[src/rtl/fp32_pkg.sv]
// Shared FP32 arithmetic definitions: field widths, encodings, operand struct and
// the divider state type.
package fp32_pkg;

  localparam int unsigned FP_EXP_W = 8;
  localparam int unsigned FP_MAN_W = 23;
  localparam int unsigned FP_BIAS  = 127;
  localparam int unsigned FP_QBITS = 26;

  localparam logic [31:0] FP_POS_INF = 32'h7F80_0000;
  localparam logic [31:0] FP_QNAN    = 32'h7FC0_0000;

  typedef struct packed {
    logic                sign;
    logic [FP_EXP_W-1:0] exp;
    logic [FP_MAN_W-1:0] man;
  } fp32_t;

  typedef enum logic [1:0] {
    IDLE,
    DIVIDE,
    NORM,
    DONE
  } div_state_t;

endpackage

[src/rtl/fp32_classify.sv]
// Combinational FP32 operand classifier (flush-to-zero: any exp==0 is zero).
// Ports:
//   op       in  fp32_t  operand
//   is_zero  out 1       exponent field all zeros
//   is_inf   out 1       exponent all ones, mantissa zero
//   is_nan   out 1       exponent all ones, mantissa non-zero
module fp32_classify
  import fp32_pkg::*;
(
  input  fp32_t op,
  output logic  is_zero,
  output logic  is_inf,
  output logic  is_nan
);

  always_comb begin
    is_zero = (op.exp == '0);
    is_inf  = (op.exp == '1) && (op.man == '0);
    is_nan  = (op.exp == '1) && (op.man != '0);
  end

endmodule

[src/rtl/fp32_divider.sv]
// Sequential FP32 divider, result = a / b. Restoring mantissa division producing one
// quotient bit per clock, one operation in flight, flush-to-zero.
// Optional feature macro: FP32_DIV_ROUND_EN enables round-to-nearest-even;
// without it the quotient is truncated.
// Ports:
//   clk        in   1   system clock, rising edge
//   rst_n      in   1   asynchronous active-low reset
//   in_valid   in   1   operands valid
//   in_ready   out  1   divider idle, can accept
//   a          in   32  dividend
//   b          in   32  divisor
//   out_valid  out  1   result valid, held until out_ready
//   out_ready  in   1   consumer accepts result
//   result     out  32  quotient
module fp32_divider
  import fp32_pkg::*;
(
  input  logic        clk,
  input  logic        rst_n,
  input  logic        in_valid,
  output logic        in_ready,
  input  logic [31:0] a,
  input  logic [31:0] b,
  output logic        out_valid,
  input  logic        out_ready,
  output logic [31:0] result
);

  localparam int unsigned EXP_W = FP_EXP_W;
  localparam int unsigned MAN_W = FP_MAN_W;
  localparam int unsigned BIAS  = FP_BIAS;
  localparam int unsigned QBITS = FP_QBITS;
  localparam int unsigned SIG_W = MAN_W + 1;
  localparam int unsigned REM_W = SIG_W + 1;
  localparam int unsigned CNT_W = 5;
  localparam int unsigned E_W   = 10;

  fp32_t op_a;
  fp32_t op_b;
  assign op_a = fp32_t'(a);
  assign op_b = fp32_t'(b);

  logic zero_a, inf_a, nan_a;
  logic zero_b, inf_b, nan_b;

  fp32_classify u_class_a (.op(op_a), .is_zero(zero_a), .is_inf(inf_a), .is_nan(nan_a));
  fp32_classify u_class_b (.op(op_b), .is_zero(zero_b), .is_inf(inf_b), .is_nan(nan_b));

  div_state_t               state;
  logic [CNT_W-1:0]         cnt;
  logic [REM_W-1:0]         rem;
  logic [QBITS-1:0]         q;
  logic [SIG_W-1:0]         divisor;
  logic signed [E_W-1:0]    e_r;
  logic                     sign_r;

  // Special-operand detection, highest priority first.
  logic        sign_c;
  logic        special_c;
  logic [31:0] special_res_c;

  always_comb begin
    sign_c        = op_a.sign ^ op_b.sign;
    special_c     = 1'b1;
    special_res_c = '0;
    if (nan_a || nan_b || (zero_a && zero_b) || (inf_a && inf_b)) begin
      special_res_c = FP_QNAN;
    end else if (zero_b || inf_a) begin
      special_res_c = {sign_c, FP_POS_INF[30:0]};
    end else if (zero_a || inf_b) begin
      special_res_c = {sign_c, 31'b0};
    end else begin
      special_c = 1'b0;
    end
  end

  // One restoring-division step; the first step uses the loaded dividend unshifted.
  logic [REM_W-1:0] rem_cur_c;
  logic [REM_W-1:0] rem_nxt_c;
  logic             qbit_c;

  always_comb begin
    rem_cur_c = (cnt == '0) ? rem : {rem[REM_W-2:0], 1'b0};
    qbit_c    = (rem_cur_c >= {1'b0, divisor});
    rem_nxt_c = qbit_c ? (rem_cur_c - {1'b0, divisor}) : rem_cur_c;
  end

  // Normalisation, optional rounding and exponent range check.
  logic [MAN_W-1:0]      man_c;
  logic [MAN_W-1:0]      man_fin_c;
  logic signed [E_W-1:0] e_norm_c;
  logic signed [E_W-1:0] e_fin_c;
  logic [31:0]           norm_res_c;

`ifdef FP32_DIV_ROUND_EN
  logic             guard_c;
  logic             sticky_c;
  logic             inc_c;
  logic [SIG_W-1:0] man_inc_c;

  always_comb begin
    if (q[QBITS-1]) begin
      man_c    = q[QBITS-2:2];
      guard_c  = q[1];
      sticky_c = q[0] | (rem != '0);
      e_norm_c = e_r;
    end else begin
      man_c    = q[QBITS-3:1];
      guard_c  = q[0];
      sticky_c = (rem != '0);
      e_norm_c = e_r - E_W'(1);
    end
    inc_c     = guard_c & (sticky_c | man_c[0]);
    man_inc_c = {1'b0, man_c} + SIG_W'(inc_c);
    // Mantissa carry-out: significand becomes 2.0, renormalise into the exponent.
    if (man_inc_c[MAN_W]) begin
      man_fin_c = '0;
      e_fin_c   = e_norm_c + E_W'(1);
    end else begin
      man_fin_c = man_inc_c[MAN_W-1:0];
      e_fin_c   = e_norm_c;
    end
  end
`else
  logic unused_trunc_c;

  always_comb begin
    if (q[QBITS-1]) begin
      man_c    = q[QBITS-2:2];
      e_norm_c = e_r;
    end else begin
      man_c    = q[QBITS-3:1];
      e_norm_c = e_r - E_W'(1);
    end
    man_fin_c = man_c;
    e_fin_c   = e_norm_c;
  end

  // Guard/sticky bits are discarded when truncating.
  assign unused_trunc_c = q[0];
`endif

  always_comb begin
    if (e_fin_c >= E_W'(255)) begin
      norm_res_c = {sign_r, FP_POS_INF[30:0]};
    end else if (e_fin_c <= 10'sd0) begin
      norm_res_c = {sign_r, 31'b0};
    end else begin
      norm_res_c = {sign_r, e_fin_c[EXP_W-1:0], man_fin_c};
    end
  end

  // Control FSM and datapath registers.
  always_ff @(posedge clk or negedge rst_n) begin
    if (!rst_n) begin
      state     <= IDLE;
      in_ready  <= 1'b1;
      out_valid <= 1'b0;
      result    <= '0;
      cnt       <= '0;
      rem       <= '0;
      q         <= '0;
      divisor   <= '0;
      e_r       <= '0;
      sign_r    <= 1'b0;
    end else begin
      case (state)
        IDLE: begin
          if (in_valid && in_ready) begin
            in_ready <= 1'b0;
            sign_r   <= sign_c;
            if (special_c) begin
              result    <= special_res_c;
              out_valid <= 1'b1;
              state     <= DONE;
            end else begin
              rem     <= {1'b0, 1'b1, op_a.man};
              divisor <= {1'b1, op_b.man};
              q       <= '0;
              cnt     <= '0;
              e_r     <= $signed({2'b00, op_a.exp}) - $signed({2'b00, op_b.exp})
                         + $signed(E_W'(BIAS));
              state   <= DIVIDE;
            end
          end
        end
        DIVIDE: begin
          rem <= rem_nxt_c;
          q   <= {q[QBITS-2:0], qbit_c};
          cnt <= cnt + CNT_W'(1);
          if (cnt == CNT_W'(QBITS - 1)) begin
            state <= NORM;
          end
        end
        NORM: begin
          result    <= norm_res_c;
          out_valid <= 1'b1;
          state     <= DONE;
        end
        DONE: begin
          if (out_ready) begin
            out_valid <= 1'b0;
            in_ready  <= 1'b1;
            state     <= IDLE;
          end
        end
        default: begin
          state <= IDLE;
        end
      endcase
    end
  end

endmodule

[config.mk]
export PLATFORM = ihp-sg13g2
export DESIGN_NAME = fp32_divider
export DESIGN_NICKNAME = d
export VERILOG_FILES = /design/src/rtl/fp32_pkg.sv /design/src/rtl/fp32_classify.sv /design/src/rtl/fp32_divider.sv
export SDC_FILE = /design/constraint.sdc
export NUM_CORES = 1
export LEC_CHECK = 0
export ABC_AREA = 1
export BUFFER_PORTS_ARGS = -buffer_cell sg13g2_buf_2
export CAP_MARGIN = 30
export CELL_PAD_IN_SITES_DETAIL_PLACEMENT = 0
export CELL_PAD_IN_SITES_GLOBAL_PLACEMENT = 2
export CORE_UTILIZATION = 37
export DETAILED_ROUTE_END_ITERATION = 16
export PLACE_DENSITY_LB_ADDON = 0.1
export SLEW_MARGIN = 10
export SYNTH_ARGS = -nofsm -noshare
export SYNTH_HDL_FRONTEND = slang
export SYNTH_SLANG_ARGS = --single-unit
[constraint.sdc]
create_clock -name clk -period 2.7 [get_ports clk]
set_input_delay 0.27 -clock clk [delete_from_list [all_inputs] [get_ports clk]]
set_output_delay 0.27 -clock clk [all_outputs]
set_load 0.1 [all_outputs]
; ---- Yosys cells after proc, flatten, opt, wreduce, memory -nomap -nowiden
; Index checks and enable logic that the tools add are counted.
[word_totals]
register_bits = 127
input_bits = 68
output_inout_bits = 34
word_cells = 98
[classes]
add_sub_neg = 5
magnitude_cmp = 3
n_eq_ne = 11
mux = 36
bitwise = 2
n_reduce_logical = 31
[ops]
columns = operator, n
row1 = two-way mux 32 bit, 5
row2 = two-way mux 25 bit, 4
row3 = case mux 32 bit (2 select lines), 1
row4 = two-way mux 31 bit, 2
row5 = two-way mux 26 bit, 2
row6 = case mux 26 bit (2 select lines), 1
row7 = case mux 25 bit (2 select lines), 1
row8 = logical NOT 23 bit, 2
row9 = nonzero test 23 bit, 2
row10 = greater-or-equal comparator 25 x 24 -> 1 bit, 1
row11 = subtractor 25 x 24 -> 25 bit, 1
row12 = two-way mux 23 bit, 1
row13 = "equality test 8 bit, second input constant", 2
row14 = logical NOT 8 bit, 2
row15 = AND reduction 3 bit, 5
row16 = "adder 9 x 8 -> 10 bit, second input constant", 1
row17 = "greater-or-equal comparator 10 x 9 -> 1 bit, second input constant", 1
row18 = "<= comparator 10 x 1 -> 1 bit, second input constant", 1
row19 = two-way mux 10 bit, 1
row20 = two-way mux 5 bit, 2
row21 = "!= test 2 bit, second input constant", 5
row22 = case mux 5 bit (2 select lines), 1
row23 = "subtractor 10 x 2 -> 10 bit, second input constant", 1
row24 = subtractor 8 x 8 -> 9 bit, 1
row25 = other kinds (19), 42

; ---- Logic depth before layout (Yosys ltp)
; Gate-level depths: netlist of the first run.
[depth]
depth_word = 9
mapped_depth = 34
depth_no_buf = 33

; ---- Hierarchy
; Synthesis of the first run repeated with hierarchy kept, for this count alone.
[hier_totals]
cells_unflattened = 1026
area_unflattened_um2 = 14149.6
[modules_own_cells]
columns = mod, instances, cells_each, area_each_um2, seq_area_each_um2
row1 = fp32_divider, 1, 962, 13510.9, 6221.6
row2 = fp32_classify, 2, 32, 319.3, 0.0

; ---- Worst setup path before layout of the first run
; Ideal clock, no wire load.
[synth_timing]
path_type = register -> register
from = register cnt[3]
to = register rem[22]
setup_ps = 121
arrival_ps = 2253
required_ps = 2579
slack_ps = 326
stages_incl_launch_ff = 33
n_path_buf = 3
period_less_slack_ps = 2374
cell_sequence = dfrbpq_1 > nor3_2 > nand2_2 > buf_8 > o21ai_1 > nor2_1 > o21ai_1 > nand2_2 > nand3_1 > nand3_1 > nand2_2 > nand3_1 > nand2_2 > nand2_2 > nand2_2 > nand2_2 > nand2_2 > nand2_2 > nand2_2 > nand2_2 > nand2_2 > nand3_1 > nand2_2 > nand3_1 > nand2_2 > nand2_2 > nand2_2 > buf_8 > inv_8 > buf_16 > a21oi_2 > nand2_2 > a21oi_2
[synth_via]
elab_chain_cells = 5
word_cells_on_any_way = 6
cone_classes = add/sub (1) / order compare (1) / mux (3) / reduce/logical (1)
[synth_rtl]
columns = element, line
row1 = from (decl), fp32_divider.sv:50  ; logic [CNT_W-1:0] cnt;
row2 = from (signal assigned), fp32_divider.sv:190  ; cnt <= cnt + CNT_W'(1);
row3 = logical NOT 5 bit (*), fp32_divider.sv:83  ; rem_cur_c = (cnt == '0) ? rem : {rem[REM_W-2:0], 1'b0};
row4 = two-way mux 25 bit (*), fp32_divider.sv:83
row5 = subtractor 25 x 24 -> 25 bit or greater-or-equal comparator 25 x 24 -> 1 bit (tied branches), "fp32_divider.sv:85, fp32_divider.sv:84"
row6 = two-way mux 25 bit (*), fp32_divider.sv:85  ; rem_nxt_c = qbit_c ? (rem_cur_c - {1'b0, divisor}) : rem_cur_c;
row7 = case mux 25 bit (2 select lines) (*), fp32_divider.sv:167  ; case (state)
row8 = to (signal assigned), fp32_divider.sv:177  ; rem <= {1'b0, 1'b1, op_a.man};
row9 = to (signal assigned), fp32_divider.sv:188  ; rem <= rem_nxt_c;
row10 = to (decl), fp32_divider.sv:51  ; logic [REM_W-1:0] rem;
; Mark *: on every way between the ends. The rest lies on a longest branch, timed or not.
; A chain may end at the register's enable or synchronous reset.

; ---- Final worst setup path of the first run
[layout_timing]
from = register cnt[2]
to = register rem[5]
; Same word-level chain as after synthesis.

==> results.txt, run 1 <==
The final setup skew was 0.008897 ns; the final critical path time including I/O delays and setup was 2.839 ns. The finished layout holds 1,340 standard cells, fillers aside. The logs give 0.37 ns for the insertion delay to the later sink of the worst-skew pair and 1,124 for the total nets after synthesis.

The number of buffers between clock root and the deepest sink was 3. Across the VDD grid, the largest voltage drop is 41,780 µV. After technology mapping, the gate count stands at 1,056.

Entering global routing, the biggest net connects 17 pins. Synthesis instantiated 32 different standard cells from the library. The total power per unit cell area came out at 692.3 nW/µm².

The number of placement rows was 51. The warning count from the yosys run is 1, and the arrival time of data at the critical path endpoint is 3.08 ns. After detailed placement, the total cell area comes to 15,990 µm².

The area growth from synthesis to layout is 26.90%. For the total number of clock tree sinks, the log shows 127. The design draws 12.58 mW.

The starting density of the core was 0.3782. After detailed routing, the total wire length is 31,640 µm. The max-fanout violation count is 1, and the final hold slack is 0.05708 ns. The tools report the number of design rule violations left after detail routing as 0.

The hold violation count in the final report came out at 0. The checks that failed: max-fanout violations, negative setup slack. The overall die area is 53,680 µm², and the clock network power share is 0.197. For this design the static power due to leakage is 1320 nW.

Data required time at the worst endpoint: 2.94 ns. After detailed routing, the average wire length per cell comes to 23.61 µm. The reported max-cap violation count was 0; the combinational share of power was 0.495. The worst path setup slack after routing is -0.1395 ns, and the worst slew slack as a fraction of its limit is 0.8635.

Setup repair after global routing could not meet its margin everywhere. The logs give 0 for the initial antenna violation count and 49 for the number of clock buffers inserted by TritonCTS. The design received a total of 0 well taps at floorplan.

The first detailed-routing pass ran for 4 iterations. The number of max-slew violations in the final report was 0. The run gives 14,310 µm² as the total standard cell area after synthesis.

The total routing usage reported by global routing was 0.07910; the largest fanout on the critical path was 6. In this run the horizontal extent of the chip is 231.7 µm. The number of global-route vias before repair came out at 8,050.

The path class of the tightest hold or removal check is primary input to flip-flop. For this run, the slowest stage of the critical path takes 0.19 ns. For the layout net count, the log shows 1,409.

The tools report the post-placement setup slack as -0.08061 ns. Once detailed placement completed, the half-perimeter wirelength came to 24,900 µm. Based on the critical path, the design can be clocked at up to 352.2 MHz. The final cycle utilization of the critical path is 1.052. At the end of routability-driven placement, the weighted congestion stood at 0.5330. Counting flops and latches in the post-synthesis netlist gives 127.

The remaining antenna violation count is 0. The finished cells cover 18,160 µm². The flow ran to the end, but the final reports show violations. In the layout the commonest cells are sg13g2_nand2_1 (176), sg13g2_o21ai_1 (141), sg13g2_inv_1 (139). The number of buffers added on ports came out at 101. The critical path is of the flip-flop to flip-flop type. The tools report the core occupancy in the finished layout as 0.4799. The logs give 37,850 µm² for the core box area and 0 for the antenna diode instance count. TritonCTS built the clock tree. The vertical extent of the die works out to 231.7 µm.

The startpoint type of the worst setup path was a flip-flop. For the pin with the worst max-slew slack, the measured transition is 0.3423 ns. The total placed cells including tap cells came out at 1,244. The detailed router placed 7,496 vias in this run. Cell occurring most often along the worst timing path: sg13g2_buf_1. The sequential cell area fraction in the yosys report came out at 0.4347.

The tree is rooted in a sg13g2_buf_8. Each instance of the synthesized netlist takes up on average 13.55 µm². Setup violations remaining at the end of the flow were counted as 23. The clock tree synthesis step divided the H-tree into 5 levels. Net switching fraction of the power: 0.3634.

Internal power consumption: 8.005 mW. The first-pass GRT wire length was 50,410 µm. In the routed layout, each cell is associated on average with a via count of 5.594. Critical path's slowest cell: sg13g2_dfrbpq_2.

After clock tree synthesis, the clock-pin slew on the worst setup and hold paths is 0.03 ns. Summed over all failing endpoints, the final setup total negative slack is -1.186 ns. After the first detailed-routing iteration, the DRC count stood at 240. The layout cell share with drive strength beyond 1 is 0.1955. Fill cells in the final layout number 2,372. The fraction of power consumed by sequential logic was 0.308; the net switching power was 4.570 mW. The worst setup path is captured at a flip-flop.

Global routing finished with a remaining overflow of 0. The number of placed I/O pins came out at 102. The library cell used most frequently in the layout, excluding fill and tap cells, is sg13g2_nand2_1.
==> kinds of logic (layout without fill, tap and decap cells) <==
family / Yosys count / count (layout) / share of synthesized area
simple gates: 439 / 439 / 0.2542
compound gates: 245 / 245 / 0.1605
buf+inv: 185 / 469 / 0.08620
flops: 127 / 127 / 0.4347
xor+xnor: 46 / 46 / 0.04665
mux: 14 / 14 / 0.01775
==> layer usage <==
| metal | vias to the layer above | track usage | wire length [µm] |
|---|---|---|---|
| Metal5 | - | 0 | 0 |
| Metal4 | 0 | 0.001054 | 263 |
| Metal3 | 56 | 0.1358 | 14950 |
| Metal2 | 3320 | 0.1842 | 16430 |
| Metal1 | 4120 | - | - |
==> area by class of cell <==
cell class              count  area (µm²)  area share
clock buffers              49        1504     0.08281
clock inverters             1       5.443   0.0002997
repair buffers            280        2678      0.1474
multi-input cells         744        6982      0.3844
inverters                 139       769.3     0.04235
flip-flops and latches    127        6225      0.3427
==> synth_stat cells, drive strengths merged <==
| master | n | area (µm²) |
|---|---|---|
| a21oi | 72 | 664.1 |
| o21ai | 141 | 1279 |
| nand2 | 228 | 1753 |
| and2 | 1 | 9.072 |
| nand3 | 45 | 408.2 |
| nand2b | 32 | 312.1 |
| nand3b | 3 | 38.10 |
| nor4 | 13 | 141.5 |
| or2 | 1 | 9.072 |
| buf | 46 | 464.5 |
| dfrbpq | 127 | 6222 |
| and3 | 1 | 12.70 |
| xnor2 | 36 | 522.5 |
| a22oi | 28 | 303.8 |
| nor2b | 23 | 208.7 |
| a21o | 4 | 50.80 |
| inv | 139 | 769.3 |
| xor2 | 10 | 145.2 |
| nor2 | 65 | 479.0 |
| nand4 | 8 | 87.09 |
| nor3 | 19 | 179.6 |
| mux2 | 14 | 254.0 |
==> worst max-delay path: cells and delay by family (launching register included) <==
family,cells,cell delay (ns)
buf+inv,21,1.43
flops,1,0.19
simple gates,9,0.74
compound gates,4,0.36
==> sequential cells by signal, summed over array words and instances (netlist names) <==
name and flops:
e_r 10, q 26, divisor 24, cnt 5
result 32, in_ready 1, state 2, sign_r 1
out_valid 1, rem 25
==> final timing paths <==
path	slack, ns	startpoint	endpoint	cells after the start
setup / recovery	-0.14	cnt[2]	rem[5]	34
hold / removal	0.06	out_ready	state[1]	2
setup reg to reg	-0.14	cnt[2]	rem[5]	34
hold reg to reg	0.29	sign_r	sign_r	2
max in group asynchronous	1.81	rst_n	rem[0]	4
min in group asynchronous	0.18	rst_n	sign_r	1
==> power by group through the flow <==
stage | logic (mW) | clock network [mW] | registers [mW]
5_1_grt | 6.91 | 2.61 | 3.94
4_1_cts | 5.61 | 2.51 | 3.88
2_1_floorplan | 3.63 | 0 | 4.14
6_report | 6.22 | 2.48 | 3.87
3_3_place_gp | 5.40 | 0 | 3.89
3_5_place_dp | 5.38 | 0 | 3.89
==> what timing repair did <==
action,4_1_cts,5_1_grt
hold buffers,0,0
setup endpoints to repair,20,26
hold endpoints to repair,0,0
setup buffers,27,19
resized for setup,6,55
pin swaps,5,19
Power figures use the tool's default switching activity.
==> run 2: changes to the inputs <==
--- a/config.mk
+++ b/config.mk
@@ -6,12 +6,12 @@
 export NUM_CORES = 1
 export LEC_CHECK = 0
 export ABC_AREA = 1
-export BUFFER_PORTS_ARGS = -buffer_cell sg13g2_buf_2
 export CAP_MARGIN = 30
-export CELL_PAD_IN_SITES_DETAIL_PLACEMENT = 0
-export CELL_PAD_IN_SITES_GLOBAL_PLACEMENT = 2
-export CORE_UTILIZATION = 37
+export CELL_PAD_IN_SITES_DETAIL_PLACEMENT = 1
+export CELL_PAD_IN_SITES_GLOBAL_PLACEMENT = 1
+export CORE_UTILIZATION = 49
 export DETAILED_ROUTE_END_ITERATION = 16
+export DONT_BUFFER_PORTS = 1
 export PLACE_DENSITY_LB_ADDON = 0.1
 export SLEW_MARGIN = 10
 export SYNTH_ARGS = -nofsm -noshare
==> results.txt, run 2 (synthesis results as in run 1) <==
The number of buffers between clock root and the deepest sink was 3 (unchanged). Among cell families on the critical path, the largest total delay comes from simple AND/OR/NAND/NOR gates. The core occupancy in the finished layout came out at 0.5874 (+0.1075). The reported max-cap violation count came out at 0 (unchanged). The arrival time of data at the critical path endpoint is 3.03 ns (-0.05 ns), and the final total power is 11.87 mW (-5.6%).

The number of placement rows is 44 (-14%). The hold violation count in the final report came out at 0 (unchanged). The die outline width was 205.9 µm (-11%); the number of buffer and inverter stages on the critical path was 3 (-86%). The final estimated routing congestion in global placement is 0.5606 (+5.2%). The flow ran to the end, but the final reports show violations. The largest fanout on the critical path is 7 (+1), and the insertion delay to the later sink of the worst-skew pair is 0.37 ns (about the same). The first-pass GRT wire length is 48,940 µm (-2.9%). The tools report the wire length the detailed router placed on Metal2 as 16,560 µm (+0.80%). The library cells used most frequently in the layout, excluding fill and tap cells, are sg13g2_nand2_1 (192), sg13g2_o21ai_1 (141), sg13g2_inv_1 (139). The clock transition at the registers of the reported paths came out at 0.02 ns (about the same).

The slew of the pin with the lowest slew margin works out to 0.4704 ns (+0.1281 ns). Final-layout setup total negative slack: -1.241 ns (-0.05430 ns). The clock network power share is 0.209 (+0.012). STA classifies the critical path startpoint as a flip-flop. Number of clock buffers inserted by TritonCTS: 49 (unchanged). Peak ir drop on the vdd network: 13,660 µV (-67%). The run gives 2.94 ns (about the same) as the data required time at the worst endpoint. In this run the critical register-to-register path is launched from cnt[3].

The total number of clock tree sinks was 127 (unchanged); the number of buffers added on ports was 0 (-100%). The starting density of the core came out at 0.5051 (+0.1269). Ranked by flip-flop count, first place goes to result. The logs give 0 (unchanged) for the initial antenna violation count and 6927 µm² (-0.78%) for the combined area of the multi-input logic cells.

The critical path's slowest cell was sg13g2_dfrbpq_2. The tools report the largest net degree at the start of global routing as 128 (+111). The Metal4 wirelength from detailed routing came out at 569 µm (+120%).

The tools report the combinational share of power as 0.435 (-0.060). Setup repair after global routing could not meet its margin everywhere. The net switching fraction of the power was 0.3762 (+0.01287); the final cycle utilization of the critical path was 1.034 (-0.01761).

The number of flip-flops in the largest register is 32 (unchanged). The final count of negative-setup-slack endpoints came out at 23 (unchanged). The logs give 0 (unchanged) for the tapcell count and -0.09195 ns (+0.04754 ns) for the worst path setup slack after routing.

The core box area was 28,340 µm² (-25%); the routed wire length per instance was 25.99 µm (+10%). The tree is rooted in a sg13g2_buf_8. The largest incremental delay on the critical path came out at 0.19 ns (about the same). The internal power consumption is 7.405 mW (-7.5%). The worst hold path belongs to the class primary input to async pin. For the final setup skew, the log shows 0.008491 ns (-0.0004059 ns).

In this run the worst setup path begins at cnt[3]. Max-fanout violation count: 1 (unchanged). The final reports fail on max-fanout violations, negative setup slack. The number of max-slew violations in the final report was 0 (unchanged). The worst slew slack as a fraction of its limit came out at 0.8124 (-0.05110). The worst setup path is of the flip-flop to flip-flop kind. The number of detailed-routing iterations run before antenna repair is 6 (+2), and the maximum clock frequency is 358.2 MHz (+1.7%). The tools report the Metal3 wire length as 13,950 µm (-6.6%).

Relative to the synthesized area, the layout overhead comes to 16.30%. The run gives 14,610 µm² (-8.7%) as the instance area after placement. The placed wire-length estimate after detailed placement was 22,930 µm (-7.9%); the setup slack on the worst flop-to-flop path was -0.09 ns (+0.05 ns).

The run gives 42,400 µm² (-21%) as the overall die area. The tools report the total wire length as 31,080 µm (-1.8%). The number of design rule violations left after detail routing came out at 0 (unchanged).

The final design area excluding fillers was 16,650 µm² (-8.4%). Number of global-route vias before repair: 7,711 (-4.2%). The via density per instance works out to 6.105 (+9.1%). The most frequent standard cell in the layout excluding fill and tap cells is sg13g2_nand2_1. Remaining antenna violation count: 0 (unchanged). For the sequential standard cell area, the log shows 6227 µm² (about the same). The final critical path time including I/O delays and setup was 2.792 ns (-0.04754 ns). Antenna diode instance count: 0 (unchanged). The initial DRC count was 313 (+30%). The leftover overflow at the end of global routing is 0 (unchanged), and the layout cell share with drive strength beyond 1 is 0.1045 (-0.09101). The fraction of power consumed by sequential logic was 0.356 (+0.048). The total power per unit cell area was 713.3 nW/µm² (+3.0%).

In the final layout, the registers with the most flip-flops are result: 32 flops, q: 26 flops, rem: 25 flops. The vertical extent of the die is 205.9 µm (-11%). TritonCTS built the clock tree. The routed via count was 7,302 (-2.6%).

After detailed routing, no signal wire sits above Metal4. The cell count of the worst reg-to-reg path works out to 31 (-8.8%). For the net switching power, the log shows 4.467 mW (-2.2%). The standby leakage power came out at 709.3 nW (-46%). STA classifies the critical path endpoint as a flip-flop.

The tools report the critical register-to-register path endpoint as rem[20]. By instance count, the cell type seen most on the critical path is sg13g2_nand2_2. The logs give 102 (unchanged) for the number of placed I/O pins and 0.09776 (+0.01866) for the total routing usage reported by global routing.

The run gives 5 (unchanged) as the maximum level of the CTS H-tree. The number of filler cells placed in the layout was 1,952 (-18%). The run gives 1,265 (-10%) as the layout net count.
run 2: cell count changes in the layout (fill, tap and decap cells not counted), sizes merged:
cell and delta:
dlygate4sd3 +8, buf -152
run 2: worst max-delay path by stage:
| stage | endpoint | slack (ns) | cells after the start |
|---|---|---|---|
| final | rem[20] | -0.09 | 31 |
| after global routing | rem[20] | -0.31 | 31 |
| after CTS | rem[22] | -0.007 | 33 |
| after detailed placement | rem[7] | -0.06 | 32 |
| after global placement | rem[9] | 0.004 | 30 |
| after floorplan | rem[22] | 0.33 | 32 |
run 2: cell type report:
| cell class | count | share of cell area |
|---|---|---|
| multi-input combinational | 744 | 0.4161 |
| sequential | 127 | 0.3741 |
| clock buffer | 49 | 0.09035 |
| timing repair buffer | 136 | 0.07292 |
| inverter | 139 | 0.04621 |
| clock inverter | 1 | 0.0003270 |
run 2: stage by stage:
stage	hold slack, ns	cells	setup slack [ns]
CTS	0.003398	1165	-0.006716
detailed placement	0.2836	1107	-0.06282
finish	0.01193	1196	-0.09195
global route	0.001340	1196	-0.3111
global placement	0.2794	1107	0.003549
floorplan	0.2676	1056	0.3260
run 2: worst register-to-register path: cells and delay by family, from the launching register on:
| kind | cells | stage delay (ns) |
|---|---|---|
| simple gates | 25 | 1.78 |
| flops | 1 | 0.19 |
| compound gates | 3 | 0.38 |
| buf+inv | 3 | 0.32 |
run 2: repair_timing:
item | CTS | global route
gates resized for setup | 6 | 31
pin swaps | 3 | 12
endpoints found under the setup margin | 18 | 25
setup buffers | 6 | 25
hold endpoints to repair | 2 | 6
hold buffers | 2 | 6
run 2: routing by layer:
layer | vias up | track usage
Metal2 | 3388 | 0.2390
Metal1 | 3835 | -
Metal3 | 79 | 0.1599
Metal5 | - | 0
Metal4 | 0 | 0
run 2: power by group through the flow:
stage               clock network [mW]  logic (mW)  registers [mW]
finish                            2.48        5.17            4.23
global route                      2.59        5.75            4.30
CTS                               2.49        4.75            4.24
detailed placement                   0        4.63            4.25
global placement                     0        4.54            4.24
floorplan                            0        3.63            4.14
==> run 3: changes to the inputs <==
--- a/config.mk
+++ b/config.mk
@@ -16,4 +16,5 @@
 export SLEW_MARGIN = 10
 export SYNTH_ARGS = -nofsm -noshare
 export SYNTH_HDL_FRONTEND = slang
+export SYNTH_HIERARCHICAL = 1
 export SYNTH_SLANG_ARGS = --single-unit
==> results.txt, run 3 <==
The core occupancy in the finished layout was 0.5981 (+0.01067); the synthesis-stage register bit count was 127 (unchanged). Share of Yosys cell area claimed by the top area cell type: 0.4397 (+0.005012). The final setup skew was 0.01199 ns (+0.003502 ns).

The final critical path time including I/O delays and setup came out at 2.891 ns (+0.09880 ns). The number of placement rows is 44 (unchanged), and the instance area after placement is 14,500 µm² (-0.73%). sg13g2_nand2_1 is the most common cell in the netlist. The setup path with the least slack is of type flip-flop to flip-flop. The run gives 4 (-2) as the number of detailed-routing iterations run before antenna repair. The slew of the pin with the lowest slew margin is 0.4735 ns (+0.003093 ns).

The checks that failed: max-fanout violations, negative setup slack. For this run, the leading register cell type out of synthesis is sg13g2_dfrbpq_1. The final count of negative-setup-slack endpoints was 25 (+8.7%); the number of placed I/O pins was 102 (unchanged).

The number of design rule violations left after detail routing is 0 (unchanged). The run gives -0.1908 ns (-0.09880 ns) as the worst path setup slack after routing. The logs give 0.5021 (-0.002933) for the starting density of the core and 32,310 µm (+3.9%) for the total wire length. The setup slack on the worst flop-to-flop path was -0.19 ns (-0.10 ns); the largest net degree at the start of global routing was 128 (unchanged). The number of buffer and inverter stages on the critical path works out to 4 (+1). Initial DRC count: 349 (+12%).

The routed wire length per instance came out at 27.28 µm (+5.0%). For this design, the slowest cell found on the critical path is sg13g2_dfrbpq_2. The mean post-synth cell area is 13.79 µm² (+1.7%). The hold violation count in the final report was 0 (unchanged); the number of flip-flops in the largest register was 32 (unchanged). The layout cell share with drive strength beyond 1 is 0.1360 (+0.03146). The tools report the end point of the critical path as rem[2]. The worst setup path is captured at a flip-flop. TritonCTS built the clock tree. The number of filler cells placed in the layout is 1,918 (-1.7%), and the vertical extent of the die is 204.9 µm (-0.48%). The number of max-slew violations in the final report is 0 (unchanged). The logs give 6227 µm² (unchanged) for the sequential standard cell area and 0.5489 (-2.1%) for the final estimated routing congestion in global placement.

The reported max-cap violation count was 0 (unchanged). The tools report the arrival time of data at the critical path endpoint as 3.14 ns (+0.11 ns). In this run the clock root is driven by a sg13g2_buf_8. Setup repair after global routing could not meet its margin everywhere.

The max-fanout violation count is 1 (unchanged). The routed via count is 7,202 (-1.4%). Initial antenna violation count: 0 (unchanged). The tools report the worst slew slack as a fraction of its limit as 0.8112 (-0.001233). The most area-hungry cell type in the Yosys netlist was sg13g2_dfrbpq_1. The tools report the critical register-to-register path endpoint as rem[2]. The largest incremental delay on the critical path was 0.19 ns (about the same). The tools report the core box area as 28,180 µm² (-0.56%). The critical path startpoint is cnt[3]. For the total standard cell area after synthesis, the log shows 14,150 µm² (-1.1%).

The run gives 0 (unchanged) as the remaining antenna violation count. The antenna diode instance count came out at 0 (unchanged). The largest registers in the layout are result: 32 flops, q: 26 flops, rem: 25 flops. The worst hold path belongs to the class primary input to async pin. The top register by number of flip-flops is result. The number of global-route vias before repair was 7,519 (-2.5%). The tools report the startpoint type of the worst setup path as a flip-flop. The run gives 127 (unchanged) as the total number of clock tree sinks. In this run the critical register-to-register path is launched from cnt[3]. The post-placement setup slack is -0.03366 ns (+0.02916 ns), and the total nets after synthesis is 1,094 (-2.7%). The data required time at the worst endpoint is 2.95 ns (about the same).

The tools report the combined area of the multi-input logic cells as 6996 µm² (+1.0%). From synthesis to final layout, the design area changed by 19.11%. The final hold slack was 0.01104 ns (-0.0008847 ns); the number of clock buffers inserted by TritonCTS was 49 (unchanged). The number of buffers added on ports is 0 (unchanged). The run finished, with violations left. Cell count of the worst reg-to-reg path: 32 (+3.2%). Counting instances in the post-synthesis netlist gives the leading cell types as sg13g2_nand2_1 (200), sg13g2_o21ai_1 (130), sg13g2_dfrbpq_1 (127), sg13g2_inv_1 (118). The die outline width is 204.9 µm (-0.48%). The maximum level of the CTS H-tree came out at 5 (unchanged).

The number of buffers between clock root and the deepest sink came out at 3 (unchanged). By area the synthesized netlist is led by sg13g2_dfrbpq_1 (44%), sg13g2_nand2_1 (10%), sg13g2_o21ai_1 (8.3%). The largest fanout on the critical path came out at 7 (unchanged). The cell depth of the worst setup path works out to 32 (+3.2%).

For the overall die area, the log shows 42,000 µm² (-0.95%). The top cell types in the final layout, fill and taps aside, are sg13g2_nand2_1 (182), sg13g2_o21ai_1 (130), sg13g2_dfrbpq_1 (124). Placed wire-length estimate after detailed placement: 22,610 µm (-1.4%). The insertion delay to the later sink of the worst-skew pair was 0.37 ns (about the same). Clock transition at the registers of the reported paths: 0.02 ns (about the same).

Synthesized instance count: 1,026 (-2.8%). Family with the most delay on the worst path: simple AND/OR/NAND/NOR gates. Leaving out fill and tap cells, the most frequent cell in the layout is sg13g2_nand2_1. Final cycle utilization of the critical path: 1.071 (+0.03659). The warning count from the yosys run was 5 (+4). The via density per instance was 6.083 (-0.37%). The first-pass GRT wire length is 49,810 µm (+1.8%).

The tools report the layout net count as 1,253 (-0.95%). The cell occurring most often along the worst timing path was sg13g2_nand2_2. The leftover overflow at the end of global routing was 0 (unchanged).

The sequential cell area fraction in the yosys report was 0.4397 (+0.005012); the final design area excluding fillers was 16,850 µm² (+1.2%). The logs give 31 (-3.1%) for the unique cell type count in the Yosys netlist and 345.9 MHz (-3.4%) for the maximum clock frequency. Total routing usage reported by global routing: 0.1020 (+0.004209). The tools report the tapcell count as 0 (unchanged).
## run 3: worst min-delay path by stage
stage	start	cells after the start	slack, ns	endpoint
finish	rst_n	0	0.01	divisor[16]
CTS	b[7]	1	0.008	divisor[7]
global route	b[8]	1	-0.001	divisor[8]
global placement	q[1]	2	0.28	q[2]
detailed placement	q[1]	2	0.28	q[2]
floorplan	q[0]	2	0.27	q[0]
## run 3: per-layer routing
metal   vias up  global-route usage  wire length [µm]
Metal1     3740                   -                 -
Metal2     3344              0.2542             17310
Metal3      118              0.1608             14210
Metal4        0            0.002968               785
Metal5        -                   0                 0
## run 3: cell families (layout without fill, tap and decap cells)
group	Yosys count	count (layout)	share of synthesized area
flops	127	127	0.4397
xor+xnor	48	48	0.04924
mux	22	22	0.02821
simple gates	437	437	0.2544
buf+inv	161	319	0.07566
compound gates	231	231	0.1528
## run 3: layout make-up
cell class | count | share of cell area
Multi-Input combinational cell | 738 | 0.4151
Inverter | 118 | 0.03811
Clock buffer | 49 | 0.08925
Sequential cell | 127 | 0.3695
Timing Repair Buffer | 151 | 0.08774
Clock inverter | 1 | 0.0003230
## run 3: repair_timing
action,CTS,global route
hold buffers,3,7
pin swaps,9,22
setup endpoints to repair,16,26
resized for setup,7,47
endpoints found under the hold margin,3,7
setup buffers,40,18
## run 3: per-stage QoR
stage	instances	setup TNS (ns)
after floorplan	1026	0
after global placement	1074	0
after detailed placement	1074	-0.06632
after CTS	1166	0
after global routing	1184	-8.856
final	1184	-2.930
Power of run 3 is left out: the tool's default activity adds up to more than one toggle a clock period on the data nets, which glitch-free logic cannot reach.
